**config.mk**
```make
export PLATFORM = asap7
export DESIGN_NAME = vec_chunk_unpacker
export DESIGN_NICKNAME = d
export VERILOG_FILES = /design/src/rtl/vec_chunk_unpacker.sv
export SDC_FILE = /design/constraint.sdc
export NUM_CORES = 1
export LEC_CHECK = 0
export BUFFER_PORTS_ARGS = -buffer_cell BUFx4_ASAP7_75t_R
export CORE_ASPECT_RATIO = 1.5
export CORE_UTILIZATION = 56
export CORNER = BC
export CTS_BUF_LIST = BUFx16f_ASAP7_75t_R
export CTS_CLUSTER_SIZE = 30
export DETAILED_ROUTE_END_ITERATION = 6
export PLACE_DENSITY = 0.82
export RECOVER_POWER = 25
export SETUP_SLACK_MARGIN = 15.0
export SYNTH_ARGS = -nofsm -noshare
export SYNTH_HDL_FRONTEND = slang
export SYNTH_SLANG_ARGS = --single-unit
```
**constraint.sdc**
```tcl
# times in ps, capacitances in fF
create_clock -name clk -period 229 [get_ports clk]
set_clock_uncertainty 15 [all_clocks]
set_input_delay 11.45 -clock clk [delete_from_list [all_inputs] [get_ports clk]]
set_output_delay 11.45 -clock clk [all_outputs]
set_load 2 [all_outputs]
```
**src/rtl/vec_chunk_unpacker.sv**
```systemverilog
// vec_chunk_unpacker: pops WIDTH-bit words from a first-word fall-through FIFO
// and streams them out as CHUNK_W-bit chunks, lowest chunk first, over valid/ready.
//
//   state    | meaning
//   ---------+-------------------------------------------------
//   ST_EMPTY | no word held, o_valid low, pops as soon as FIFO has data
//   ST_FULL  | word held in hold_q, chunk idx_q presented with o_valid high
module vec_chunk_unpacker #(
   parameter int WIDTH   = 248,
   parameter int CHUNK_W = 31,
   parameter int CNT_W   = 16,
   localparam int NUM_CHUNKS = WIDTH / CHUNK_W,
   localparam int IDX_W      = (NUM_CHUNKS > 1) ? $clog2(NUM_CHUNKS) : 1
) (
   input  logic               clk,
   input  logic               rst,
   input  logic [WIDTH-1:0]   i_fifo_data,
   input  logic               i_fifo_empty,
   output logic               o_fifo_read,
   input  logic               i_flush,
   output logic               o_valid,
   input  logic               i_ready,
   output logic [CHUNK_W-1:0] o_data,
   output logic [IDX_W-1:0]   o_idx,
   output logic               o_last,
   output logic [CNT_W-1:0]   o_words
);

   if (WIDTH % CHUNK_W != 0) begin : g_bad_width
      $error("vec_chunk_unpacker: WIDTH must be a multiple of CHUNK_W");
   end

   localparam logic [IDX_W-1:0] LAST_IDX = IDX_W'(NUM_CHUNKS - 1);

   typedef enum logic {ST_EMPTY, ST_FULL} state_t;

   state_t             state_q, state_d;
   logic [WIDTH-1:0]   hold_q, hold_d;
   logic [IDX_W-1:0]   idx_q, idx_d;
   logic [CNT_W-1:0]   words_q, words_d;
   logic               acc, done, pop;
   logic [CHUNK_W-1:0] data_sel;

   // valid is purely registered, so i_ready never reaches o_valid combinationally
   assign o_valid = (state_q == ST_FULL);
   assign acc     = o_valid && i_ready;
   assign done    = acc && (idx_q == LAST_IDX);
   assign pop     = !rst && !i_flush && !i_fifo_empty && ((state_q == ST_EMPTY) || done);

   assign o_fifo_read = pop;
   assign o_idx       = idx_q;
   assign o_last      = o_valid && (idx_q == LAST_IDX);
   assign o_words     = words_q;
   assign o_data      = data_sel;

   // chunk select out of the held word
   always_comb begin
      data_sel = '0;
      for (int k = 0; k < NUM_CHUNKS; k++) begin
         if (idx_q == IDX_W'(k)) begin
            data_sel = hold_q[k*CHUNK_W +: CHUNK_W];
         end
      end
   end

   // next-state: flush beats pop and accept; a pop on the last accept reloads with no bubble
   always_comb begin
      state_d = state_q;
      hold_d  = hold_q;
      idx_d   = idx_q;
      words_d = words_q;
      if (i_flush) begin
         state_d = ST_EMPTY;
         idx_d   = '0;
      end else begin
         if (done) begin
            words_d = words_q + CNT_W'(1);
         end
         if (pop) begin
            hold_d  = i_fifo_data;
            idx_d   = '0;
            state_d = ST_FULL;
         end else if (done) begin
            state_d = ST_EMPTY;
            idx_d   = '0;
         end else if (acc) begin
            idx_d = idx_q + IDX_W'(1);
         end
      end
   end

   // state register with synchronous reset
   always_ff @(posedge clk) begin
      if (rst) begin
         state_q <= ST_EMPTY;
         hold_q  <= '0;
         idx_q   <= '0;
         words_q <= '0;
      end else begin
         state_q <= state_d;
         hold_q  <= hold_d;
         idx_q   <= idx_d;
         words_q <= words_d;
      end
   end

endmodule

```
After elaboration in Yosys (flattened, before gate mapping)

Cells that the tools add are included.

Add/subtract/negate cells: 2
Eq/ne operators: 7
Muxes and demuxes: 10
Bitwise logic cells: 2
Reductions and logical operators: 16

Operator list:

| kind                                                 | count |
|---|---|
| two-way mux 31 bit                                   | 8 |
| adder 16 x 1 -> 16 bit (second input constant)       | 1 |
| equality test 3 bit (second input constant)          | 4 |
| equality test 3 x 2 -> 1 bit (second input constant) | 2 |
| logical AND 1 bit                                    | 6 |
| AND reduction 2 bit                                  | 2 |
| OR reduction 4 bit                                   | 1 |
| adder 3 x 1 -> 3 bit (second input constant)         | 1 |
| equality test 3 x 1 -> 1 bit (second input constant) | 1 |
| logical NOT 1 bit                                    | 3 |
| logical NOT 3 bit                                    | 1 |
| two-way mux 1 bit                                    | 2 |
| inverter 1 bit                                       | 2 |
| nonzero test 2 bit                                   | 1 |
| OR reduction 2 bit                                   | 1 |
| logical OR 1 bit                                     | 1 |

Flip-flop bits (word level): 268
Output and inout port bits: 53

Logic depth before layout (Yosys ltp)

Gate-level depths: netlist of run 1.

Depth in word-level cells: 9
Gate-level depth with buffers: 8
Depth with buffers taken out: 4

Worst setup path before layout of run 1

No wires, ideal clock.

Path kind: flip-flop to flip-flop
Start: register idx_q[0] (netlist: o_idx[0])
End: register hold_q[189]
Arrival: 184.2 ps
Required time: 198.9 ps
Path slack: 14.8 ps
Stages on the path, launching flop included: 9
Clock period less this slack: 214.2 ps
Cells stage by stage: DFFHQNx1 -> BUFx6f -> OR3x1 -> OA21x2 -> BUFx3 -> BUFx4f -> BUFx3 -> OAI22x1 -> OA21x2

Cells in the longest elaborated chain, start to end: 5

RTL lines:

| item                                 | line | text |
|---|---|---|
| from (decl)                          | 39   | `logic [IDX_W-1:0] idx_q, idx_d;` |
| from (signal assigned)               | 102  | `idx_q <= idx_d;` |
| equality test 3 bit                  | 47   | `assign done = acc && (idx_q == LAST_IDX);` |
| logical AND 1 bit                    | 47   |  |
| logical OR 1 bit                     | 48   | `assign pop = !rst && !i_flush && !i_fifo_empty && ((state_q == ST_EMPTY) \|\| done);` |
| logical AND 1 bit                    | 48   |  |
| AND reduction 2 bit (no source line) | -    |  |
| to (signal assigned)                 | 101  | `hold_q <= hold_d;` |
| to (decl)                            | 38   | `logic [WIDTH-1:0] hold_q, hold_d;` |

No other way between the ends.
A chain may end at the register's enable or synchronous reset.

Worst setup path after layout of run 1

Start: register idx_q[0] (netlist: o_idx[0])
End: output port o_data[10]

Cells in the longest elaborated chain, start to end: 9
Elaborated cells on any way between the ends: 16

RTL lines:

| item                             | line | text |
|---|---|---|
| logical NOT 3 bit                | 60   | `if (idx_q == IDX_W'(k)) begin` |
| two-way mux 31 bit (7 in series) | 60   |  |
| two-way mux 31 bit *             | 60   |  |
| to (decl)                        | 23   | `output logic [CHUNK_W-1:0] o_data,` |

Every way passes the cells marked *; elsewhere a longest branch is shown, timed or not.

==> reports/results.md, run 1 <==
| Parameter | This run |
| --- | --- |
| Relative contribution of the clock network to total power | 28.5% |
| Top cell type by total area after synthesis | DFFHQNx1 |
| Antenna Violating Nets Remaining | 0 |
| Top fanout value on the critical path | 11 |
| Synthesized instance count | 1214 |
| Setup repair after global routing missed its margin | true |
| Relative contribution of sequential cells to total power | 45.4% |
| Register bit count reported by yosys | 268 |
| Count of placed standard cells in the final layout, fillers left out | 2485 |
| Area of all sequential standard cells | 78.2 µm² |
| Commonest non-fill, non-tap cell in the layout | BUFx2 |
| Req. time, crit path | 203 ps |
| Global route total overflow | 0 |
| GRT Total Usage | 18.6% |
| Adder-cell area share of the yosys netlist | 0% |
| Initial Utilization | 57.0% |
| Number of library cell types mapped by synthesis | 33 |
| Antenna cell count | 0 |
| Type of the worst min-delay path | primary input to flip-flop |
| Final setup slack of the worst path | -53.9 ps |
| Post-Route Hold Slack | -18.7 ps |
| Top cells by area, synth | DFFHQNx1 (41%), OAI22x1 (21%), OA21x2 (14%) |
| Max-capacitance violation count | 0 |
| Clk pin slew, worst setup/hold paths | 27 ps |
| Clock sink total | 268 |
| Nets | 2567 |
| Post-synth top area share | 41.4% |
| Fraction of the yosys area taken by sequential cells | 41.4% |
| Worst-case headroom to the max-slew limit | 49.4% |
| Commonest cells after routing, fill and taps aside | BUFx2 (761), BUFx4 (280), OAI22x1 (270), DFFHQNx1 (266), OA21x2 (256) |
| Final period util | 124% |
| Worst slack at placement | -5.73 ps |
| Final estimated routing congestion in global placement | 0.621 |
| Total nets after synthesis | 1467 |
| Share of final-layout standard cells stronger than drive strength 1 | 70.6% |
| TritonCTS clock tree | built |
| PortBufs | 305 |
| DRC violations left | 0 |
| Setup crit start kind | flip-flop |
| Hold Path Cell Cnt | 4 |
| Global-route wire length before repair | 9450 µm |
| Wire length per cell after detailed routing | 3.40 µm |
| Area of all placed cells without fillers | 301 µm² |
| Routed vias | 20500 |
| Final hold vios | 124 |
| Die ar. | 416 µm² |
| Starting DRC count in detailed routing | 476 |
| Post-synth design cell area | 189 µm² |
| Worst setup path class | flip-flop to primary output |
| Standby leakage power | 202 nW |
| Category of the worst setup path capture point | primary output |
| Mean cell area of the mapped netlist | 0.155 µm² |
| Placed cells | 1629 |
| Clock insertion delay at the later pin of the skew report | 59 ps |
| Detailed Routing Iterations Pass 1 | 4 |
| Sw Pwr | 0.00125 W |
| VDD IR-drop max | 11900 µV |
| Outcome | complete, but fails checks |
| Maximum operating frequency | 3540 MHz |
| Detailed-route vias per instance | 8.25 |
| Fill cell instance count of the final layout | 842 |
| Pint | 0.00333 W |
| Count of pins on the block boundary | 306 |
| Main combinational cell family by area after synthesis | compound AO/OA/AOI/OAI gates |
| Arrival @ worst endpoint | 256 ps |
| Maximum count of clock buffers along a single path | 3 |
| Setup violators final | 288 |
| Clk Tree Root Cell | BUFx16f |
| Compound-cell area share of the yosys netlist | 43.3% |
| Area occupied by multi-input gates | 96.5 µm² |
| Final wirelength | 8460 µm |
| Instance area at placement | 223 µm² |
| Number of clock buffers inserted by TritonCTS | 14 |
| Via count of the first global-routing pass | 15800 |
| Switching power share of the total | 27.4% |
| Die Y-Extent | 24.5 µm |
| Worst r2r path cells | 10 |
| CTS H-Tree Depth | 1 |
| Layout overhead on the synthesized area | 59.6% |
| Number of warnings reported in the yosys synthesis log | 1 |
| Chip width | 17.0 µm |
| Time the worst path needs with I/O delays and setup | 283 ps |
| Simple-gate share of the synthesized area | 7.28% |
| Fin. max-slew vios | 0 |
| Total power divided by cell area | 15200 nW/µm² |
| Synthesized-area fraction occupied by xor and xnor cells | 0.170% |
| Share of total power in combinational logic | 26.1% |
| Placed wire-length estimate after detailed placement | 4320 µm |
| Pin count of the biggest net entering global routing | 59 |
| Number of rows created at floorplan | 82 |
| Floorplan Core Area | 331 µm² |
| Transition at the pin with the smallest max-transition slack | 162 ps |
| Violated checks | negative hold slack, negative setup slack |
| Share of the core filled with cells in the final layout | 90.9% |
power by group through the flow:
| stage | clock network, W | registers, W | logic [W] |
|---|---|---|---|
| 5_1_grt | 0.00132 | 0.00208 | 0.00121 |
| 3_3_place_gp | 0 | 0.00212 | 0.000758 |
| 6_report | 0.00130 | 0.00208 | 0.00120 |
| 2_1_floorplan | 0 | 0.00210 | 0.000526 |
| 3_5_place_dp | 0 | 0.00212 | 0.000762 |
| 4_1_cts | 0.00127 | 0.00207 | 0.000970 |
Yosys cell counts:
| cell type | number |
|---|---|
| AOI221x1 | 2 |
| BUFx4f | 1 |
| NOR3x1 | 4 |
| OAI22x1 | 270 |
| OR4x1 | 13 |
| AOI211x1 | 1 |
| AND2x2 | 21 |
| DFFHQNx1 | 268 |
| INVx1 | 26 |
| OA211x2 | 3 |
| OA222x2 | 25 |
| OR3x1 | 22 |
| AND5x1 | 1 |
| NAND2x1 | 9 |
| AOI21x1 | 2 |
| OR2x2 | 10 |
| XNOR2x2 | 2 |
| BUFx3 | 46 |
| AO21x1 | 20 |
| OA22x2 | 54 |
| AO31x2 | 1 |
| OAI21x1 | 8 |
| AND4x1 | 1 |
| OR5x1 | 6 |
| BUFx6f | 24 |
| NOR2x1 | 8 |
| NAND3x1 | 24 |
| BUFx2 | 73 |
| BUFx12f | 2 |
| AND3x1 | 10 |
| BUFx4 | 1 |
| OA21x2 | 255 |
| INVx2 | 1 |
area by class of cell:
class / count / share of cell area [%]
Clock buffer: 16 / 1.70
Clock inverter: 7 / 0.121
Inverter: 27 / 0.426
Multi-Input combinational cell: 773 / 32.0
Sequential cell: 268 / 26.0
Tap cell: 164 / 1.59
Timing Repair Buffer: 1230 / 38.2
cells by family (layout without fill, tap and decap cells):
group,count (synthesis),count (layout)
XOR/XNOR,2,2
flip-flops,268,268
buffers and inverters,174,1280
AO/OA/AOI/OAI,641,642
AND/OR/NAND/NOR,129,129
worst max-delay path, stage by stage, from the launching register on:
cell	delay (ps)
DFFHQNx1	50
BUFx3	20
BUFx3	23
NAND2x1	21
OA22x2	19
OA222x2	30
NAND3x1	10
BUFx4	21
timing repair:
action | CTS | global route
gates cloned | 40 | 1
resized for setup | 167 | 35
hold buffers | 344 | 416
pin swaps | 29 | 32
setup endpoints to repair | 268 | 293
setup buffers | 23 | 9
endpoints found under the hold margin | 260 | 257
path summary, 6_finish.rpt:
path / startpoint / end / slack [ps]
max: o_idx[0]$_SDFFE_PP0P_ / o_data[10] / -54
min: i_fifo_data[10] / hold_q[10]$_SDFFE_PP0P_ / -19
max reg2reg: o_idx[0]$_SDFFE_PP0P_ / hold_q[93]$_SDFFE_PP0P_ / -46
min reg2reg: hold_q[5]$_SDFFE_PP0P_ / hold_q[5]$_SDFFE_PP0P_ / 32
through the flow:
| stage | total power [W] | setup TNS [ps] |
|---|---|---|
| after global routing | 0.00461 | -8410 |
| after global placement | 0.00288 | -12.2 |
| after detailed placement | 0.00288 | -148 |
| final | 0.00458 | -9778 |
| after CTS | 0.00430 | -3379 |
| after floorplan | 0.00262 | 0 |
registers in the layout, indices dropped and copies added (netlist names):
register	cells
o_idx	3
hold_q	248
o_words	16
o_valid	1
layer usage:
metal	vias up	GRT usage (%)	share of wire [%]	wire [µm]
M7	-	0	0.071	6
M6	2	0	0.059	5
M5	10	6.80	8.7	734
M4	494	5.11	15	1270
M3	2534	40.3	51	4350
M2	10600	38.2	25	2080
M1	6832	-	-	-
(Power assumes the default switching activity.)
==> run 2, diff against run 1 <==
--- a/config.mk
+++ b/config.mk
@@ -7,14 +7,13 @@
 export LEC_CHECK = 0
 export BUFFER_PORTS_ARGS = -buffer_cell BUFx4_ASAP7_75t_R
 export CORE_ASPECT_RATIO = 1.5
-export CORE_UTILIZATION = 56
+export CORE_UTILIZATION = 40
 export CORNER = BC
 export CTS_BUF_LIST = BUFx16f_ASAP7_75t_R
 export CTS_CLUSTER_SIZE = 30
 export DETAILED_ROUTE_END_ITERATION = 6
-export PLACE_DENSITY = 0.82
 export RECOVER_POWER = 25
-export SETUP_SLACK_MARGIN = 15.0
+export SETUP_SLACK_MARGIN = 10.0
 export SYNTH_ARGS = -nofsm -noshare
 export SYNTH_HDL_FRONTEND = slang
 export SYNTH_SLANG_ARGS = --single-unit
==> run 2 against run 1 <==
The flow still finishes with violations (negative hold slack, negative setup slack). First-iteration DRC count fell by 30%. Sequential cell count did not move. Clock power rose by 7%. Die area up 36%. Final area is 3.9% higher. Clock-buffer cell count rose by 2. Core utilization fell by 24 points. Worst setup slack better by 6.4 ps.
==> reports/results.md, run 2 (synthesis gave the netlist of run 1 again) <==
| Parameter | This run | Delta |
| --- | --- | --- |
| Outcome | complete, but fails checks |  |
| Violated checks | negative hold slack, negative setup slack |  |
| Max-capacitance violation count | 0 | unchanged |
| Chip width | 19.7 µm | +16% |
| Relative contribution of the clock network to total power | 29.8% | +1.3 points |
| Via count of the first global-routing pass | 15400 | -2.8% |
| Reg-to-reg critical path startpoint | o_idx[1]$_SDFFE_PP0P_ |  |
| Layout overhead on the synthesized area | 65.7% |  |
| Reg with most FFs | hold_q |  |
| Detailed-route vias per instance | 7.40 | -10% |
| Share of the core filled with cells in the final layout | 66.9% | -24 points |
| Worst r2r path cells | 9 | -1 |
| Relative contribution of sequential cells to total power | 44.2% | -1.2 points |
| Final estimated routing congestion in global placement | 0.598 | -3.7% |
| Nets | 2615 | +1.9% |
| Global-route wire length before repair | 9640 µm | +2.0% |
| DRC violations left | 0 | unchanged |
| Fill cell instance count of the final layout | 2054 | +140% |
| Time the worst path needs with I/O delays and setup | 276 ps | -6.38 ps |
| Worst setup path class | flip-flop to primary output |  |
| Final setup slack of the worst path | -47.5 ps | +6.38 ps |
| Detailed Routing Iterations Pass 1 | 6 | +2 |
| Die ar. | 564 µm² | +36% |
| Type of the worst min-delay path | primary input to flip-flop |  |
| Most numerous cell on the critical path | BUFx6f |  |
| Pint | 0.00345 W | +3.8% |
| CTS H-Tree Depth | 1 | unchanged |
| Floorplan Core Area | 467 µm² | +41% |
| Antenna cell count | 0 | unchanged |
| Source of the worst hold timing path | i_fifo_data[119] |  |
| Category of the worst setup path capture point | primary output |  |
| Instance area at placement | 225 µm² | +1.3% |
| GRT Total Usage | 14.0% | -4.7 points |
| Area occupied by multi-input gates | 96.4 µm² | about the same |
| Setup violators final | 286 | -0.69% |
| Standby leakage power | 219 nW | +8.4% |
| Clk pin slew, worst setup/hold paths | 16 ps | -11 ps |
| Number of flip-flops in the largest register | 248 | unchanged |
| Startpoint of the most critical setup path | o_idx[0]$_SDFFE_PP0P_ |  |
| Clk Tree Root Cell | BUFx16f |  |
| Final hold vios | 112 | -9.7% |
| Setup repair after global routing missed its margin | true |  |
| Initial Utilization | 40.4% | -17 points |
| Arrival @ worst endpoint | 250 ps | -6 ps |
| Hold Path Cell Cnt | 4 | unchanged |
| Maximum operating frequency | 3620 MHz | +2.3% |
| Transition at the pin with the smallest max-transition slack | 263 ps | +101 ps |
| Pin count of the biggest net entering global routing | 124 | +110% |
| Crit path largest cell delay | 51 ps | about the same |
| Top fanout value on the critical path | 7 | -4 |
| Worst-case headroom to the max-slew limit | 17.8% | -32 points |
| TritonCTS clock tree | built |  |
| Routed vias | 19000 | -7.5% |
| Share of total power in combinational logic | 26.0% | about the same |
| Maximum count of clock buffers along a single path | 3 | unchanged |
| Max stage delay cell, worst path | DFFHQNx2 |  |
| Clock insertion delay at the later pin of the skew report | 56 ps | -3 ps |
| Setup crit start kind | flip-flop |  |
| Wire length per cell after detailed routing | 2.85 µm | -16% |
| Number of rows created at floorplan | 98 | +20% |
| Commonest non-fill, non-tap cell in the layout | BUFx2 |  |
| Post-Route Hold Slack | -17.2 ps | +1.44 ps |
| Req. time, crit path | 203 ps | about the same |
| Number of clock buffers inserted by TritonCTS | 15 | +1 |
| Switching power share of the total | 26.1% | -1.3 points |
| Area of all placed cells without fillers | 313 µm² | +3.9% |
| Number of stages on the worst setup path | 7 | unchanged |
| Clock sink total | 268 | unchanged |
| Antenna Violating Nets Remaining | 0 | unchanged |
| Final period util | 121% | -2.8 points |
| Sw Pwr | 0.00122 W | -2.9% |
| Fin. max-slew vios | 0 | unchanged |
| Share of final-layout standard cells stronger than drive strength 1 | 71.3% | +0.75 points |
| VDD IR-drop max | 7190 µV | -40% |
| Critical path, cell by cell | BUFx6f -> OR2x2 -> OR2x6 -> BUFx6f -> OA222x2 -> NAND3x1 -> BUFx4f |  |
| Total power divided by cell area | 14900 nW/µm² | -1.8% |
| PortBufs | 305 | unchanged |
| Final wirelength | 7310 µm | -14% |
| Global route total overflow | 0 | unchanged |
| CP Buf/Inv Count | 3 | unchanged |
| Starting DRC count in detailed routing | 335 | -30% |
| Area of all sequential standard cells | 78.2 µm² | about the same |
| Top Family by Delay on Critical Path | simple AND/OR/NAND/NOR gates |  |
| Placed wire-length estimate after detailed placement | 4490 µm | +4.0% |
| Count of pins on the block boundary | 306 | unchanged |
| Die Y-Extent | 28.6 µm | +17% |
| Commonest cells after routing, fill and taps aside | BUFx2 (782), BUFx4 (273), OAI22x1 (270), DFFHQNx1 (265), OA21x2 (255) |  |
-- run 2: per-stage QoR --
stage          setup TNS, ps  setup slack [ps]  power (W)  instances
6_report               -6473             -47.5    0.00467       2564
5_1_grt                -7845             -53.6    0.00475       2564
4_1_cts                -4900             -48.8    0.00446       2118
3_5_place_dp          -0.288            -0.288    0.00289       1668
3_3_place_gp               0              1.18    0.00289       1668
2_1_floorplan              0              14.8    0.00262       1214
-- run 2: repair_timing --
item	in CTS	in global routing
endpoints found under the hold margin	266	255
endpoints found under the setup margin	167	290
gates cloned	44	5
pin swaps	37	51
setup buffers	29	15
resized for setup	202	63
hold buffers	354	429
-- run 2: worst paths after layout --
| kind | end | slack, ps |
|---|---|---|
| max | o_data[16] | -47 |
| min | hold_q[119]$_SDFFE_PP0P_ | -17 |
| max reg2reg | hold_q[26]$_SDFFE_PP0P_ | -30 |
| min reg2reg | hold_q[20]$_SDFFE_PP0P_ | 31 |
-- run 2: final cells by class --
type / instances / share of cell area, %
clock buffer: 18 / 1.85
clock inverter: 5 / 0.182
inverter: 27 / 0.406
multi-input combinational: 772 / 30.8
sequential: 268 / 25.0
tap: 196 / 1.83
timing repair buffer: 1278 / 39.9
-- run 2: routing by layer --
layer	vias to the layer above	track usage, %	share of wire [%]	routed length [µm]
M1	6925	-	-	-
M2	10400	33.1	36	2630
M3	1460	27.5	49	3590
M4	208	3.92	11	822
M5	8	3.73	3.6	261
M6	4	0	0	0
M7	-	0	0.096	7
-- run 2: worst register-to-register path: stages (launching register included) --
cell and delay (ps):
DFFHQNx2 54, OR3x2 31, BUFx3 16, OR3x1 22, AO21x2 22, BUFx3 14
BUFx6f 15, BUFx12f 18, BUFx12f 17, OA21x2 31
-- run 2: power groups by stage --
stage          Combinational (W)  Sequential [W]  Clock [W]
5_1_grt                  0.00125         0.00207    0.00143
2_1_floorplan           0.000526         0.00210          0
3_3_place_gp            0.000774         0.00212          0
3_5_place_dp            0.000775         0.00212          0
4_1_cts                  0.00101         0.00206    0.00139
6_report                 0.00122         0.00206    0.00139
==> run 3, diff against run 2 <==
--- a/config.mk
+++ b/config.mk
@@ -6,7 +6,7 @@
 export NUM_CORES = 1
 export LEC_CHECK = 0
 export BUFFER_PORTS_ARGS = -buffer_cell BUFx4_ASAP7_75t_R
-export CORE_ASPECT_RATIO = 1.5
+export CORE_ASPECT_RATIO = 0.75
 export CORE_UTILIZATION = 40
 export CORNER = BC
 export CTS_BUF_LIST = BUFx16f_ASAP7_75t_R
==> run 3 against run 2 <==
The run still ends with negative hold slack, negative setup slack unresolved. Global-route usage decreased by 0.055 points. Core utilization decreased by 3.0 points. Combinational power decreased by 7%.
==> reports/results.md, run 3 (synthesis gave the netlist of run 1 again) <==
| Parameter | This run | Delta |
| --- | --- | --- |
| Routed vias | 19000 | +0.021% |
| Final hold vios | 141 | +26% |
| Pin count of the biggest net entering global routing | 71 | -43% |
| Hold Path Cell Cnt | 4 | unchanged |
| Reg with most FFs | hold_q |  |
| Setup violators final | 274 | -4.2% |
| Count of placed standard cells in the final layout, fillers left out | 2439 | -4.9% |
| Number of clock buffers inserted by TritonCTS | 15 | unchanged |
| Standby leakage power | 207 nW | -5.3% |
| Flop-to-flop setup slack | -45 ps | -14 ps |
| Floorplan Core Area | 466 µm² | -0.31% |
| Req. time, crit path | 264 ps | +62 ps |
| Switching power share of the total | 27.0% | +0.89 points |
| Placed cells | 1605 | -3.8% |
| Endpoint, Worst Hold | hold_q[132]$_SDFFE_PP0P_ |  |
| Post-Route Hold Slack | -16.9 ps | +0.272 ps |
| Pint | 0.00328 W | -5.0% |
| Number of flip-flops in the largest register | 248 | unchanged |
| Global-route wire length before repair | 9500 µm | -1.5% |
| GRT Total Usage | 13.9% | -0.055 points |
| Global route total overflow | 0 | unchanged |
| Fill cell instance count of the final layout | 2192 | +6.7% |
| Final estimated routing congestion in global placement | 0.605 | +1.2% |
| Fin. max-slew vios | 0 | unchanged |
| Reg-to-reg critical path startpoint | o_idx[0]$_SDFFE_PP0P_ |  |
| Commonest non-fill, non-tap cell in the layout | BUFx2 |  |
| Layout overhead on the synthesized area | 57.9% |  |
| Max-capacitance violation count | 0 | unchanged |
| Maximum operating frequency | 3660 MHz | +1.1% |
| Arrival @ worst endpoint | 309 ps | +59 ps |
| PortBufs | 305 | unchanged |
| Detailed-route vias per instance | 7.78 | +5.1% |
| Outcome | complete, but fails checks |  |
| Relative contribution of sequential cells to total power | 46.3% | +2.1 points |
| Sw Pwr | 0.00121 W | -0.61% |
| Source of the worst hold timing path | i_fifo_data[132] |  |
| Relative contribution of the clock network to total power | 28.3% | -1.5 points |
| Area of all sequential standard cells | 78.2 µm² | about the same |
| Placed wire-length estimate after detailed placement | 4900 µm | +9.1% |
| Violated checks | negative hold slack, negative setup slack |  |
| Detailed Routing Iterations Pass 1 | 4 | -2 |
| Worst r2r path cells | 11 | +2 |
| Transition at the pin with the smallest max-transition slack | 273 ps | +9.73 ps |
| Share of final-layout standard cells stronger than drive strength 1 | 70.5% | -0.83 points |
| Clk Tree Root Cell | BUFx16f |  |
| Clock insertion delay at the later pin of the skew report | 57 ps | about the same |
| Number of rows created at floorplan | 69 | -30% |
| Instance area at placement | 222 µm² | -1.5% |
| Antenna cell count | 0 | unchanged |
| Setup repair after global routing missed its margin | true |  |
| DRC violations left | 0 | unchanged |
| Worst-case headroom to the max-slew limit | 14.8% | -3.0 points |
| Area of all placed cells without fillers | 298 µm² | -4.7% |
| Capture instance of the worst register-to-register path | hold_q[60]$_SDFFE_PP0P_ |  |
| Via count of the first global-routing pass | 15100 | -2.0% |
| Initial Utilization | 40.5% | +0.13 points |
| Top fanout value on the critical path | 13 | +6 |
| CTS H-Tree Depth | 1 | unchanged |
| Type of the worst min-delay path | primary input to flip-flop |  |
| Category of the worst setup path capture point | flip-flop |  |
| Setup crit start kind | flip-flop |  |
| Time the worst path needs with I/O delays and setup | 274 ps | -2.93 ps |
| Starting DRC count in detailed routing | 414 | +24% |
| Commonest cells after routing, fill and taps aside | BUFx2 (744), BUFx4 (275), OAI22x1 (270), DFFHQNx1 (267), OA21x2 (255) |  |
| Chip width | 27.1 µm | +37% |
| Wire length per cell after detailed routing | 3.02 µm | +5.9% |
| Count of pins on the block boundary | 306 | unchanged |
| Area occupied by multi-input gates | 96.4 µm² | about the same |
| Die ar. | 564 µm² | -0.16% |
| Worst setup path class | flip-flop to flip-flop |  |
| Die Y-Extent | 20.8 µm | -27% |
| Share of total power in combinational logic | 25.4% | -0.6 points |
| Final setup slack of the worst path | -44.6 ps | +2.93 ps |
| VDD IR-drop max | 6650 µV | -7.5% |
| Total power divided by cell area | 15100 nW/µm² | +0.87% |
| Clock sink total | 268 | unchanged |
| TritonCTS clock tree | built |  |
| Maximum count of clock buffers along a single path | 3 | unchanged |
| Clk pin slew, worst setup/hold paths | 17 ps | about the same |
| Nets | 2547 | -2.6% |
| Final period util | 119% | -1.3 points |
| Worst slack at placement | 0.165 ps | +0.453 ps |
| Antenna Violating Nets Remaining | 0 | unchanged |
| Final wirelength | 7370 µm | +0.77% |
run 3: final cells by class:
class	count	share of cell area, %
repair buffers	1210	37.8
multi-input cells	772	32.3
flip-flops and latches	268	26.2
clock buffers	15	1.61
well taps	138	1.35
inverters	27	0.435
clock inverters	9	0.186
run 3: what timing repair did:
item | CTS | global route
setup buffers | 21 | 10
cloned | 12 | 27
pin swaps | 88 | 101
hold buffers | 334 | 408
endpoints found under the hold margin | 259 | 256
resized for setup | 83 | 120
setup endpoints to repair | 84 | 286
run 3: how the worst max path moves through the flow:
stage	startpoint	to	slack (ps)	cells after the start
finish	o_idx[0]$_SDFFE_PP0P_	hold_q[60]$_SDFFE_PP0P_	-45	11
global route	o_idx[0]$_SDFFE_PP0P_	hold_q[60]$_SDFFE_PP0P_	-49	11
CTS	o_idx[0]$_SDFFE_PP0P_	o_data[21]	-45	7
detailed placement	o_idx[0]$_SDFFE_PP0P_	o_data[12]	0.2	7
global placement	o_idx[0]$_SDFFE_PP0P_	o_data[12]	3	7
floorplan	o_idx[0]$_SDFFE_PP0P_	hold_q[189]$_SDFFE_PP0P_	15	8
run 3: worst max-delay path, stage by stage (launching register included):
cell	delay, ps
DFFHQNx1	45
BUFx3	21
OR3x2	32
OR3x1	25
AO21x2	20
BUFx3	14
BUFx6f	14
BUFx12f	14
BUFx12f	13
BUFx12f	13
BUFx12f	16
OA21x2	17
run 3: layer usage:
metal	up-vias	wire [µm]	GRT usage, %
M3	1571	3410	25.6
M2	10300	2690	33.5
M7	-	0	0
M5	0	275	3.07
M4	273	995	6.04
M6	0	0	0
M1	6790	-	-
run 3: power groups by stage:
stage          combinational [W]  clock (W)  sequential, W
2_1_floorplan           0.000526          0        0.00210
3_3_place_gp            0.000765          0        0.00213
3_5_place_dp            0.000768          0        0.00213
4_1_cts                 0.000927    0.00126        0.00208
5_1_grt                  0.00117    0.00131        0.00208
6_report                 0.00114    0.00127        0.00208
run 3: metrics by stage:
step	power (W)	TNS, ps	utilization [%]
finish	0.00449	-8038	64.0
global route	0.00456	-8773	64.0
CTS	0.00427	-4392	55.6
detailed placement	0.00290	0	47.6
global placement	0.00290	0	47.6
floorplan	0.00262	0	-
